File: src/rtl/clk_div_prog.sv
// Runtime-programmable clock divider: emits a one-cycle tick every div_active
// clocks and a 50%-duty div_clk that toggles on each tick.
module clk_div_prog #(
    parameter int unsigned CNT_WIDTH   = 17,
    parameter int unsigned DEFAULT_DIV = 1
) (
    input  logic                 clk,
    input  logic                 rst,
    input  logic                 en,
    input  logic                 sync,
    input  logic [CNT_WIDTH-1:0] div_val,
    input  logic                 div_load,
    output logic                 tick,
    output logic                 div_clk,
    output logic                 div_pend,
    output logic [CNT_WIDTH-1:0] div_active
);

    localparam logic [CNT_WIDTH-1:0] DEF_DIV = CNT_WIDTH'(DEFAULT_DIV);
    localparam logic [CNT_WIDTH-1:0] ONE     = CNT_WIDTH'(1);

    logic [CNT_WIDTH-1:0] count_q, count_d;
    logic [CNT_WIDTH-1:0] active_q, active_d;
    logic [CNT_WIDTH-1:0] shadow_q, shadow_d;
    logic                 tick_q, tick_d;
    logic                 div_clk_q, div_clk_d;
    logic                 pend_q, pend_d;

    logic [CNT_WIDTH-1:0] div_sane;
    logic                 wrap;

    assign div_sane = (div_val == '0) ? ONE : div_val;
    assign wrap     = (count_q == active_q - ONE);

    always_comb begin
        count_d   = count_q;
        active_d  = active_q;
        shadow_d  = shadow_q;
        tick_d    = 1'b0;
        div_clk_d = div_clk_q;
        pend_d    = pend_q;

        if (sync) begin
            count_d   = '0;
            div_clk_d = 1'b0;
            pend_d    = 1'b0;
            if (div_load) begin
                active_d = div_sane;
            end else if (pend_q) begin
                active_d = shadow_q;
            end
        end else if (en) begin
            if (wrap) begin
                // A new divisor only takes over at a period boundary.
                count_d   = '0;
                tick_d    = 1'b1;
                div_clk_d = ~div_clk_q;
                pend_d    = 1'b0;
                if (div_load) begin
                    active_d = div_sane;
                end else if (pend_q) begin
                    active_d = shadow_q;
                end
            end else begin
                count_d = count_q + ONE;
                if (div_load) begin
                    shadow_d = div_sane;
                    pend_d   = 1'b1;
                end
            end
        end else if (div_load) begin
            active_d = div_sane;
            count_d  = '0;
            pend_d   = 1'b0;
        end
    end

    always_ff @(posedge clk or posedge rst) begin
        if (rst) begin
            count_q   <= '0;
            active_q  <= DEF_DIV;
            shadow_q  <= DEF_DIV;
            tick_q    <= 1'b0;
            div_clk_q <= 1'b0;
            pend_q    <= 1'b0;
        end else begin
            count_q   <= count_d;
            active_q  <= active_d;
            shadow_q  <= shadow_d;
            tick_q    <= tick_d;
            div_clk_q <= div_clk_d;
            pend_q    <= pend_d;
        end
    end

    assign tick       = tick_q;
    assign div_clk    = div_clk_q;
    assign div_pend   = pend_q;
    assign div_active = active_q;

endmodule
File: config.mk
export PLATFORM = ihp-sg13g2
export DESIGN_NAME = clk_div_prog
export DESIGN_NICKNAME = d
export VERILOG_FILES = /design/src/rtl/clk_div_prog.sv
export SDC_FILE = /design/constraint.sdc
export NUM_CORES = 1
export LEC_CHECK = 0
export BUFFER_PORTS_ARGS = -buffer_cell sg13g2_buf_2
export CAP_MARGIN = 20
export CELL_PAD_IN_SITES_DETAIL_PLACEMENT = 0
export CELL_PAD_IN_SITES_GLOBAL_PLACEMENT = 1
export CORE_MARGIN = 30
export CORE_UTILIZATION = 40
export DETAILED_ROUTE_END_ITERATION = 16
export GPL_ROUTABILITY_DRIVEN = 0
export HOLD_SLACK_MARGIN = 0.08
export PLACE_DENSITY = 0.74
export SLEW_MARGIN = 20
export SYNTH_ARGS = -nofsm -noshare
export SYNTH_HDL_FRONTEND = slang
export SYNTH_SLANG_ARGS = --single-unit
File: constraint.sdc
create_clock -name clk -period 1.7 [get_ports clk]
set_input_delay 0.255 -clock clk [delete_from_list [all_inputs] [get_ports clk]]
set_output_delay 0.255 -clock clk [all_outputs]
set_load 0.01 [all_outputs]
[Yosys cells after proc, flatten, opt, wreduce, memory -nomap -nowiden]
Cells that the tools add are included.
Widths: inputs -> output; s select.
Operators by class
  bitwise gates (word level): 3
  multiplexer cells: 22
  add/subtract/negate cells: 2
  reduce and logical (&&, ||, !) cells: 9
  equality and inequality tests: 2
Operators by type and width (number)
  $mux 17: 11
  $add 17x1->17 const B: 1
  $eq 17x17->1: 1
  $logic_not 17->1: 1
  $sub 17x1->17 const B: 1
  $mux 1: 11
  $reduce_and 2->1: 3
  $reduce_bool 3->1: 2
  $reduce_and 4->1: 1
  $reduce_bool 2->1: 2
  $ne 3x1->1 const B: 1
  $not 1->1: 3
Storage, ports and cells
  bits of input ports: 22
  flip-flop bits (word level): 54
  logic and storage cells: 44
  output and inout bits: 20

[Longest topological paths before layout]
Gate-level depths: netlist (run 1).
  word-level depth: 6
  depth in mapped cells: 11
  gate-level depth less buffers: 8

[Worst setup path after synthesis (run 1)]
OpenSTA, ideal clock, no wires.
  path type: register to register
  start point: register active_q[4] (netlist: div_active[4])
  end point: register shadow_q[0]
  data arrival time: 1.644 ns
  library setup time: 0.118 ns
  clock period less this slack: 1.762 ns
  cell stages (with the launch flop): 12
  required time: 1.582 ns
  path slack: -0.062 ns
  buffers on the path: 3
  cells stage by stage: dfrbpq_1 nor2_1 and4_1 buf_8 nand4_1 mux2_1 and4_1 nand3_1 and3_1 buf_8 buf_16 mux2_1
On the way
  word-level cells in the longest chain between the ends: 4
RTL lines
  start: declaration: line 23  | logic [CNT_WIDTH-1:0] active_q, active_d;
  start signal: assignment: line 88  | active_q <= active_d;
  $sub 17x1->17: line 33  | assign wrap = (count_q == active_q - ONE);
  $eq 17x17->1: line 33
  $not 1->1 (no line)
  $reduce_and 4->1 (no line)
  end signal: assignment: line 89  | shadow_q <= shadow_d;
  end: declaration: line 24  | logic [CNT_WIDTH-1:0] shadow_q, shadow_d;
Every way passes these cells.
A chain may end at the register's enable or synchronous reset.

[Worst setup path after layout (run 1)]
  start point: register active_q[2] (netlist: div_active[2])
  end point: register active_q[1] (netlist: div_active[1])
On the way
  word-level cells in the longest chain between the ends: 4
RTL lines (line)
  $sub 17x1->17: 33
  $eq 17x17->1: 33
  $ne 3x1->1 (no line)
  $reduce_and 2->1 (no line)
Every way passes these cells.

==> results of run 1 <==
-- how the worst max path moves through the flow --
stage,end,slack [ns],from
2_1_floorplan,shadow_q[0]$_DFFE_PP1P_,0.0007,div_active[5]$_DFFE_PP0P_
3_3_place_gp,div_active[11]$_DFFE_PP0P_,-0.05,div_active[3]$_DFFE_PP0P_
3_5_place_dp,div_active[11]$_DFFE_PP0P_,-0.03,div_active[3]$_DFFE_PP0P_
4_1_cts,div_active[12]$_DFFE_PP0P_,-0.009,div_active[4]$_DFFE_PP0P_
5_1_grt,div_active[1]$_DFFE_PP0P_,-0.13,div_active[7]$_DFFE_PP0P_
6_report,div_active[1]$_DFFE_PP0P_,0.02,div_active[2]$_DFFE_PP0P_
-- where the power goes --
part           internal [µW]  switching, µW  total [µW]
clock network            232            285         518
registers               1880           55.8        1930
logic                    250            269         518
-- worst max-delay path, delay by kind of cell (launching register included) --
kind | cells | cell delay, ns
flops | 1 | 0.21
compound gates | 4 | 0.44
simple gates | 3 | 0.46
buf+inv | 3 | 0.37
mux | 1 | 0.10
-- cell usage after synthesis --
master | count | area share, %
or2_1 | 2 | 0.32
xor2_1 | 9 | 2.3
or4_1 | 1 | 0.25
buf_16 | 1 | 0.79
nor3_1 | 9 | 1.4
and4_1 | 4 | 1.0
a221oi_1 | 3 | 0.76
a21oi_1 | 1 | 0.16
inv_1 | 29 | 2.7
buf_8 | 3 | 1.2
nor2_1 | 30 | 3.8
and3_1 | 3 | 0.66
a21oi_2 | 1 | 0.25
nor4_2 | 2 | 0.76
nand2b_1 | 5 | 0.79
nor4_1 | 10 | 1.9
nor2b_1 | 6 | 0.95
nand3b_1 | 2 | 0.44
buf_1 | 10 | 1.3
and2_1 | 6 | 0.95
a21o_1 | 6 | 1.3
a22oi_1 | 3 | 0.57
mux2_1 | 14 | 4.4
mux2_2 | 7 | 2.4
dfrbpq_1 | 54 | 46
nand3_1 | 17 | 2.7
nor2b_2 | 1 | 0.22
o21ai_1 | 39 | 6.1
nand4_1 | 9 | 1.7
nand2_1 | 58 | 7.3
xnor2_1 | 18 | 4.5
-- logic make-up after synthesis --
kind of cell / after synthesis / synth area share (%)
buffers and inverters: 43 / 6.02
xor gates and xnor gates: 27 / 6.81
AOI/OAI and AO/OA: 53 / 9.21
muxes: 21 / 6.84
DFF: 54 / 46.0
and+or+nand+nor: 165 / 25.1
-- flip-flops by register name, indices dropped and copies added, names as in the netlist --
register and cells:
count_q 17, div_pend 1, div_clk 1, div_active 17, shadow_q 17, tick 1
-- per-stage QoR --
stage	utilization (%)	setup WS [ns]
2_1_floorplan	-	0.000653
3_3_place_gp	46.5	-0.0510
3_5_place_dp	46.5	-0.0281
4_1_cts	47.8	-0.00919
5_1_grt	48.3	-0.131
6_report	48.3	0.0173
-- what timing repair did --
action,CTS,global route
endpoints found under the setup margin,33,54
pin swaps,2,5
resized for setup,2,11
hold endpoints to repair,0,0
setup buffers,0,2
-- area by class of cell --
class / instances / share of cell area [%]
clock inverters: 2 / 0.161
repair buffers: 106 / 14.7
inverters: 29 / 2.33
flip-flops and latches: 54 / 39.2
multi-input cells: 266 / 41.1
clock buffers: 14 / 2.47
-- layer usage --
| metal | vias up | share of wire [%] |
|---|---|---|
| Metal5 | - | 0 |
| Metal4 | 0 | 1.2 |
| Metal3 | 35 | 45 |
| Metal2 | 1220 | 54 |
| Metal1 | 1489 | - |
==> impl_metrics.csv, run 1 <==
group,metric,value,unit
routing,vias,2744,
setup_path,slowest_delay,0.23,ns
finish,seq_area,0.00265,mm²
global_routing,metal2_usage,12.2,%
worst_hold_path,whs_path_depth,2,
global_routing,antenna_found_initial,0,
routing,drc_errors,0,
finish,syn2layout_area_growth,17.6,%
global_routing,grt_overflow,0,
clock_tree,cts_buffers,9,
logic_synthesis,ys_seq_area_share,46.0,%
die,taps,0,
power_and_ir_drop,totalPowerFinal,2970,µW
finish,final_common_cell,"nand2_1",
logic_synthesis,ys.warnings.count,1,
timing,finalSetupViolations,0,
power_and_ir_drop,vdd_drop_max,7.50,mV
global_routing,grt_pass1_vias,2841,
setup_path,cp.required,1.82,ns
timing,setup_tns,0,ns
die,row_count,31,
timing,hold_violations,0,
clock_tree,cts_sinks,54,
timing,finClkSkew,0.00726,ns
timing,fin_hold_ws,0.219,ns
timing,relSlewSlack,87.1,%
routing,first_pass_iters,4,
global_routing,grt_max_degree,9,
setup_path,ff2ff_path_depth,11,
finish,final_cell_area,0.00677,mm²
power_and_ir_drop,p_leak,0.481,µW
logic_synthesis,synthCells,363,
routing,routed_wirelength,11.5,mm
timing,slew_violations,0,
clock_tree,cts_hold_buf,0,
timing,max_freq,0.594,GHz
setup_path,critPathLaunchType,"flop",
routing,wl_metal2,6.20,mm
setup_path,critPathKind,"reg2reg",
placement,io_buffers,41,
global_routing,grt_util_all_layers,4.94,%
setup_path,worstPathArrival,1.81,ns
placement,placed_area,0.00651,mm²
global_routing,grt_pass1_wl,18.0,mm
clock_tree,htreeDepth,3,
power_and_ir_drop,power-per-cell-area,439,mW/mm²
finish,layout_common_cells,"nand2_1, buf_1, buf_2",
routing,postRouteAntennaNets,0,
setup_path,critPathMaxFanout,7,
clock_tree,cts_root_buffer,"buf_4",
run_status,run_status,"finished, final reports clean",
placement,placedCellCount,453,
run,maxCapViolCount,0,
finish,multiInputGateArea,0.00278,mm²
setup_path,worstPathCellList,"buf_2 > nor2b_1 > mux2_1 > a21oi_1 > a221oi_1 > and4_1 > nand3_1 > buf_2 > a21oi_2 > buf_2 > o21ai_1",
logic_synthesis,netlist_area,0.00575,mm²
setup_path,rrSetupSlack,0.02,ns
clock_tree,tritoncts,"built",
timing,drv_fanout,0,
die,core,0.0140,mm²
global_routing,use_metal3,8.03,%
die,die_y,180,µm
routing,drtIter0Drc,131,
setup_path,crit-reg2reg-capture,"div_active[1]$_DFFE_PP0P_",
clock_tree,clk_pin_slew,0.05,ns
global_routing,top_usage_layer,"Metal2",
finish,fillers,836,
setup_path,crit_path_frequent_cell,"buf_2",
logic_synthesis,synth_fp_nets,385,
setup_path,r2r-start,"div_active[2]$_DFFE_PP0P_",
placement,dpl.hpwl,9.39,mm
die,fp.dieW,180,µm
worst_hold_path,min_to,"shadow_q[4]$_DFFE_PP0P_",
routing,dr_wl_metal4,139,µm
clock_tree,insertion_delay,0.24,ns
routing,wl_metal3,5.11,mm
clock_tree,clk_path_buf_depth,2,
timing,fin_crit,1.68,ns
routing,routedWlPerCell,24.3,µm
global_routing,use_metal4,0,%
finish,finalNetCount,488,
finish,drive_gt1_share,18.7,%
die,start_util,41.1,%
routing,vias_per_cell,5.83,
finish,instances_no_fill,471,
timing,post-route-period-util,99.0,%
die,io_pins,42,
finish,antenna_cells,0,
timing,grt_setup_unrepaired,"true",
timing,worst_pin_slew,0.324,ns
setup_path,cpMaxStageDelayCell,"and4_1",
logic_synthesis,postSynthAreaPerCell,15.8,µm²
die,die_area,0.0324,mm²
worst_hold_path,worstHoldPathType,"in2reg",
worst_hold_path,holdCritStartpoint,"div_val[4]",
logic_synthesis,ys_seq_elements,54,
setup_path,endpoint_kind,"flop",
logic_synthesis,yosysUniqueCellTypes,31,
(Power assumes the default switching activity.)
==> run 2, diff against run 1 <==
--- a/config.mk
+++ b/config.mk
@@ -14,7 +14,7 @@
 export DETAILED_ROUTE_END_ITERATION = 16
 export GPL_ROUTABILITY_DRIVEN = 0
 export HOLD_SLACK_MARGIN = 0.08
-export PLACE_DENSITY = 0.74
+export PLACE_DENSITY = 0.8
 export SLEW_MARGIN = 20
 export SYNTH_ARGS = -nofsm -noshare
 export SYNTH_HDL_FRONTEND = slang
==> run 2 against run 1 <==
Against the previous run:
- sequential share of layout area up 0.26 points
- clock-buffer cell count shrank 1
- final area is 0.80% lower
- total power down 0.83%
- register-to-register slack about the same
- utilization is 0.39 points lower
- first-iteration DRC count is 18% lower
- flip-flop and latch count did not move
- clock skew grew 0.0017 ns
- global-route usage decreased by 0.23 points
- maximum frequency about the same
- worst hold slack better by 0.0048 ns
- critical path type unchanged
- highest routed layer is now Metal5
==> impl_metrics.csv, run 2 (synthesis gave the netlist of run 1 again) <==
group,metric,value,unit
die,die_area,0.0324,mm²
timing,max_freq,0.594,GHz
global_routing,antenna_found_initial,0,
clock_tree,insertion_delay,0.24,ns
power_and_ir_drop,p_seq_share,65.8,%
die,start_util,41.1,%
power_and_ir_drop,vdd_drop_max,4.60,mV
global_routing,grt_util_all_layers,4.71,%
global_routing,grt_pass1_vias,2773,
die,die_y,180,µm
routing,routed_wirelength,11.1,mm
power_and_ir_drop,power-per-cell-area,438,mW/mm²
placement,io_buffers,41,
timing,grt_setup_unrepaired,"true",
routing,postRouteAntennaNets,0,
worst_hold_path,holdCritStartpoint,"div_val[8]",
run,maxCapViolCount,0,
timing,fin_crit,1.68,ns
finish,drive_gt1_share,19.0,%
routing,routedWlPerCell,24.1,µm
timing,fin_hold_ws,0.224,ns
die,fp.dieW,180,µm
clock_tree,cts_buffers,9,
power_and_ir_drop,p_int,2340,µW
timing,post-route-period-util,99.0,%
setup_path,cpMaxStageDelayCell,"and4_2",
global_routing,grt_overflow,0,
power_and_ir_drop,switchingPower,599,µW
run_status,run_status,"finished, final reports clean",
worst_hold_path,whs_path_depth,2,
timing,drv_fanout,0,
timing,timing.final.ws_setup,0.0170,ns
clock_tree,clk_pin_slew,0.05,ns
setup_path,path_buf_inv,2,
setup_path,slowest_delay,0.23,ns
setup_path,critPathLaunchType,"flop",
power_and_ir_drop,switching_share,20.4,%
clock_tree,htreeDepth,3,
routing,drc_errors,0,
worst_hold_path,min_to,"shadow_q[8]$_DFFE_PP0P_",
global_routing,grt_pass1_wl,17.2,mm
power_and_ir_drop,pwr-share-clk,17.1,%
timing,finalSetupViolations,0,
placement,dpl.hpwl,9.01,mm
global_routing,grt_max_degree,9,
setup_path,endpoint_kind,"flop",
finish,final_common_cell,"nand2_1",
placement,dp_slack,-0.0180,ns
die,taps,0,
setup_path,worstPathArrival,1.80,ns
setup_path,r2r-start,"div_active[0]$_DFFE_PP1P_",
setup_path,worstPathCellList,"nor2b_2 > and4_2 > nand4_1 > mux2_1 > and4_1 > nand3_1 > buf_2 > a21oi_2 > buf_2 > o21ai_1",
finish,syn2layout_area_growth,16.7,%
setup_path,critPathKind,"reg2reg",
timing,setup_tns,0,ns
setup_path,crit_path_frequent_cell,"buf_2",
timing,relSlewSlack,90.6,%
routing,vias_per_cell,5.82,
setup_path,critPathMaxFanout,5,
routing,first_pass_iters,4,
clock_tree,clk_path_buf_depth,2,
clock_tree,cts_hold_buf,0,
setup_path,cp.required,1.82,ns
timing,worst_pin_slew,0.235,ns
die,core,0.0140,mm²
setup_path,rrSetupSlack,0.02,ns
die,io_pins,42,
power_and_ir_drop,totalPowerFinal,2940,µW
timing,slew_violations,0,
die,row_count,31,
power_and_ir_drop,power_frac_comb,17.1,%
timing,finClkSkew,0.00893,ns
routing,drtIter0Drc,108,
setup_path,crit-reg2reg-capture,"div_active[6]$_DFFE_PP0P_",
setup_path,crit_family,"simple AND/OR/NAND/NOR gates",
finish,final_util,47.9,%
finish,antenna_cells,0,
timing,hold_violations,0,
setup_path,ff2ff_path_depth,10,
clock_tree,tritoncts,"built",
clock_tree,cts_sinks,54,
finish,layout_common_cells,"nand2_1, dfrbpq_1, buf_2",
worst_hold_path,worstHoldPathType,"in2reg",
routing,vias,2690,
power_and_ir_drop,p_leak,0.486,µW
clock_tree,cts_root_buffer,"buf_4",
finish,finalNetCount,480,
==> run 2: cell count changes in the layout (fill, tap and decap cells not counted) <==
cell      before  now
buf_1         52   44
a21o_2         0    1
buf_8          4    5
nor4_1         9    8
and3_1         3    2
dfrbpq_1      49   51
nor4_2         3    4
a21o_1         6    5
dfrbpq_2       5    3
and3_2         0    1
buf_4         13   11
==> run 2: final cells by class <==
class / count / area, µm²
repair buffers: 98 / 936
multi-input cells: 266 / 2800
clock buffers: 13 / 160
flip-flops and latches: 54 / 2650
fillers: 833 / 7290
clock inverters: 2 / 10.9
inverters: 29 / 158
==> run 2: worst max path at each step <==
stage,start,end,slack [ns],cells after the start
final,div_active[0]$_DFFE_PP1P_,div_active[6]$_DFFE_PP0P_,0.02,10
after global routing,div_active[8]$_DFFE_PP0P_,div_active[6]$_DFFE_PP0P_,-0.06,11
after CTS,div_active[0]$_DFFE_PP1P_,shadow_q[14]$_DFFE_PP0P_,0.002,9
after detailed placement,div_active[4]$_DFFE_PP0P_,div_active[16]$_DFFE_PP0P_,-0.02,10
after global placement,div_active[4]$_DFFE_PP0P_,div_active[15]$_DFFE_PP0P_,-0.02,10
after floorplan,div_active[5]$_DFFE_PP0P_,shadow_q[0]$_DFFE_PP1P_,0.0007,11
==> run 2: worst register-to-register path: cells and delay by family, from the launching register on <==
family / cells / stage delay [ns]
AND/OR/NAND/NOR: 5 / 0.80
buffers and inverters: 2 / 0.23
AO/OA/AOI/OAI: 2 / 0.17
multiplexers: 1 / 0.16
flip-flops: 1 / 0.20
==> run 2: metal layers <==
| layer | up-vias | part of all wire, % | global-route usage, % | wire (µm) |
|---|---|---|---|---|
| Metal5 | - | 0.19 | 0 | 21 |
| Metal4 | 2 | 2.4 | 0 | 266 |
| Metal3 | 48 | 42 | 7.23 | 4690 |
| Metal2 | 1168 | 55 | 12.2 | 6140 |
| Metal1 | 1472 | - | - | - |
==> run 2: stage by stage <==
stage | area, µm² | instances
5_1_grt | 6710 | 462
6_report | 6710 | 462
2_1_floorplan | 5760 | 363
3_5_place_dp | 6420 | 440
3_3_place_gp | 6420 | 440
4_1_cts | 6600 | 456
==> run 2: what timing repair did <==
item | 4_1_cts | 5_1_grt
resized for setup | 3 | 12
gates cloned | 0 | 0
pin swaps | 1 | 4
endpoints found under the setup margin | 30 | 39
setup buffers | 1 | 6
==> run 2: power groups by stage <==
| stage | Clock (µW) | Sequential (µW) | Combinational, µW |
|---|---|---|---|
| after floorplan | 0 | 1980 | 274 |
| after global placement | 0 | 1950 | 480 |
| after detailed placement | 0 | 1960 | 486 |
| after CTS | 527 | 1930 | 492 |
| after global routing | 571 | 1940 | 556 |
| final | 504 | 1940 | 503 |
==> run 3, diff against run 2 <==
--- a/config.mk
+++ b/config.mk
@@ -5,16 +5,16 @@
 export SDC_FILE = /design/constraint.sdc
 export NUM_CORES = 1
 export LEC_CHECK = 0
-export BUFFER_PORTS_ARGS = -buffer_cell sg13g2_buf_2
 export CAP_MARGIN = 20
 export CELL_PAD_IN_SITES_DETAIL_PLACEMENT = 0
 export CELL_PAD_IN_SITES_GLOBAL_PLACEMENT = 1
 export CORE_MARGIN = 30
 export CORE_UTILIZATION = 40
 export DETAILED_ROUTE_END_ITERATION = 16
+export DONT_BUFFER_PORTS = 1
 export GPL_ROUTABILITY_DRIVEN = 0
 export HOLD_SLACK_MARGIN = 0.08
-export PLACE_DENSITY = 0.8
+export PLACE_DENSITY = 0.75
 export SLEW_MARGIN = 20
 export SYNTH_ARGS = -nofsm -noshare
 export SYNTH_HDL_FRONTEND = slang
==> run 3 against run 2 <==
Against the previous run:
- via count shrank 1.7%
- sequential share of layout area rose by 0.74 points
- critical path depth is 1 lower
- die area unchanged
- flip-flop and latch count did not move
- total power fell by 1.9%
- routed wire length up 2.2%
- worst setup slack got worse by 0.0092 ns
- first-iteration DRC count is 6.5% higher
- critical endpoint is now shadow_q[11]$_DFFE_PP0P_
- highest routed layer is now Metal4
==> impl_metrics.csv, run 3 (synthesis gave the netlist of run 1 again) <==
group,metric,value,unit
finish,final_cell_area,0.00659,mm²
finish,fillers,823,
die,io_pins,42,
global_routing,antenna_found_initial,0,
die,taps,0,
clock_tree,insertion_delay,0.23,ns
timing,grt_setup_unrepaired,"true",
timing,hold_violations,0,
setup_path,r2r-start,"div_active[7]$_DFFE_PP0P_",
finish,seq_area,0.00265,mm²
timing,finalSetupViolations,0,
finish,final_common_cell,"buf_1",
run,maxCapViolCount,0,
placement,dpl.hpwl,9.28,mm
power_and_ir_drop,p_int,2310,µW
timing,finClkSkew,0.00730,ns
run_status,run_status,"finished, final reports clean",
timing,max_freq,0.591,GHz
routing,routedWlPerCell,25.7,µm
setup_path,rrSetupSlack,0.008,ns
setup_path,critPathMaxFanout,8,
setup_path,critPathLaunchType,"flop",
clock_tree,cts_sinks,54,
global_routing,grt_max_degree,9,
clock_tree,cts_root_buffer,"buf_4",
timing,relSlewSlack,84.7,%
routing,drc_errors,0,
die,row_count,31,
clock_tree,cts_buffers,9,
routing,first_pass_iters,4,
setup_path,endpoint_kind,"flop",
clock_tree,htreeDepth,3,
finish,drive_gt1_share,14.9,%
power_and_ir_drop,totalPowerFinal,2890,µW
global_routing,grt_util_all_layers,4.94,%
power_and_ir_drop,power_frac_comb,16.7,%
routing,routed_wirelength,11.4,mm
finish,antenna_cells,0,
global_routing,grt_pass1_vias,2827,
routing,postRouteAntennaNets,0,
setup_path,worstSetupEndpoint,"shadow_q[11]$_DFFE_PP0P_",
routing,vias_per_cell,5.98,
setup_path,critPathLaunch,"div_active[7]$_DFFE_PP0P_",
global_routing,grt_overflow,0,
setup_path,crit-reg2reg-capture,"shadow_q[11]$_DFFE_PP0P_",
die,core,0.0140,mm²
finish,layout_common_cells,"buf_1, dfrbpq_1, nand2_1",
power_and_ir_drop,vdd_drop_max,3.75,mV
power_and_ir_drop,power-per-cell-area,438,mW/mm²
timing,post-route-period-util,99.5,%
power_and_ir_drop,p_seq_share,67.2,%
die,die_area,0.0324,mm²
clock_tree,clk_pin_slew,0.05,ns
routing,drtIter0Drc,115,
routing,vias,2645,
power_and_ir_drop,pwr-share-clk,16.1,%
finish,syn2layout_area_growth,14.5,%
power_and_ir_drop,p_leak,0.495,µW
setup_path,cp.required,1.82,ns
die,die_y,180,µm
timing,fin_hold_ws,0.105,ns
setup_path,worstPathArrival,1.81,ns
global_routing,grt_pass1_wl,18.0,mm
timing,setup_tns,0,ns
finish,multiInputGateArea,0.00284,mm²
worst_hold_path,holdCritStartpoint,"en",
timing,drv_fanout,0,
die,start_util,41.1,%
placement,io_buffers,0,
placement,placed_area,0.00621,mm²
finish,finalNetCount,464,
worst_hold_path,worstHoldPathType,"in2reg",
finish,final_util,47.0,%
setup_path,critPathKind,"reg2reg",
die,fp.dieW,180,µm
power_and_ir_drop,switching_share,20.1,%
clock_tree,tritoncts,"built",
setup_path,cpMaxStageDelayCell,"dfrbpq_2",
timing,fin_crit,1.69,ns
setup_path,worstPathCellList,"nor4_2 > nand4_1 > mux2_1 > a221oi_1 > nand2_2 > nand3_1 > and3_2 > buf_8 > mux2_2",
setup_path,ff2ff_path_depth,9,
setup_path,slowest_delay,0.22,ns
timing,worst_pin_slew,0.383,ns
timing,slew_violations,0,
clock_tree,clk_path_buf_depth,2,
power_and_ir_drop,switchingPower,582,µW
## run 3: layer usage
metal / routed length [µm] / part of all wire [%] / GRT usage (%) / vias to the layer above
Metal3: 5010 / 44 / 8.11 / 32
Metal1: - / - / - / 1438
Metal5: 0 / 0 / 0 / -
Metal4: 285 / 2.5 / 0.225 / 0
Metal2: 6070 / 53 / 11.9 / 1175
## run 3: layout make-up
type                       instances  area share (%)
multi-input combinational        266            43.2
sequential                        54            40.2
timing repair buffer              82            12.0
inverter                          29            2.40
clock buffer                       9            1.98
clock inverter                     2           0.165
## run 3: power by group through the flow
stage / Clock (µW) / Sequential, µW / Combinational [µW]
floorplan: 0 / 1980 / 274
global placement: 0 / 1960 / 451
detailed placement: 0 / 1960 / 460
CTS: 483 / 1940 / 472
global route: 521 / 1950 / 540
finish: 464 / 1940 / 484
## run 3: worst min path at each step
stage,to,slack (ns),cells past startpoint
CTS,tick$_DFF_PP0_,0.09,2
floorplan,shadow_q[0]$_DFFE_PP1P_,0.30,1
global route,tick$_DFF_PP0_,0.08,2
finish,tick$_DFF_PP0_,0.10,2
detailed placement,shadow_q[8]$_DFFE_PP0P_,0.31,1
global placement,shadow_q[7]$_DFFE_PP0P_,0.31,1
## run 3: worst max-delay path: cells and delay by family (launching register included)
family	cells	cell delay, ns
muxes	2	0.35
buffers and inverters	1	0.12
DFF	1	0.22
AOI/OAI and AO/OA	1	0.15
and+or+nand+nor	5	0.74
## run 3: per-stage QoR
stage	setup WS (ns)	instances
2_1_floorplan	0.000653	363
5_1_grt	-0.118	442
4_1_cts	-0.0127	439
3_5_place_dp	-0.0861	421
6_report	0.00778	442
3_3_place_gp	-0.0866	421
## run 3: what timing repair did
item | CTS | global route
hold buffers | 1 | 0
gates resized for setup | 3 | 31
endpoints found under the setup margin | 17 | 53
setup buffers | 6 | 7
pin swaps | 2 | 15
hold endpoints to repair | 2 | 0
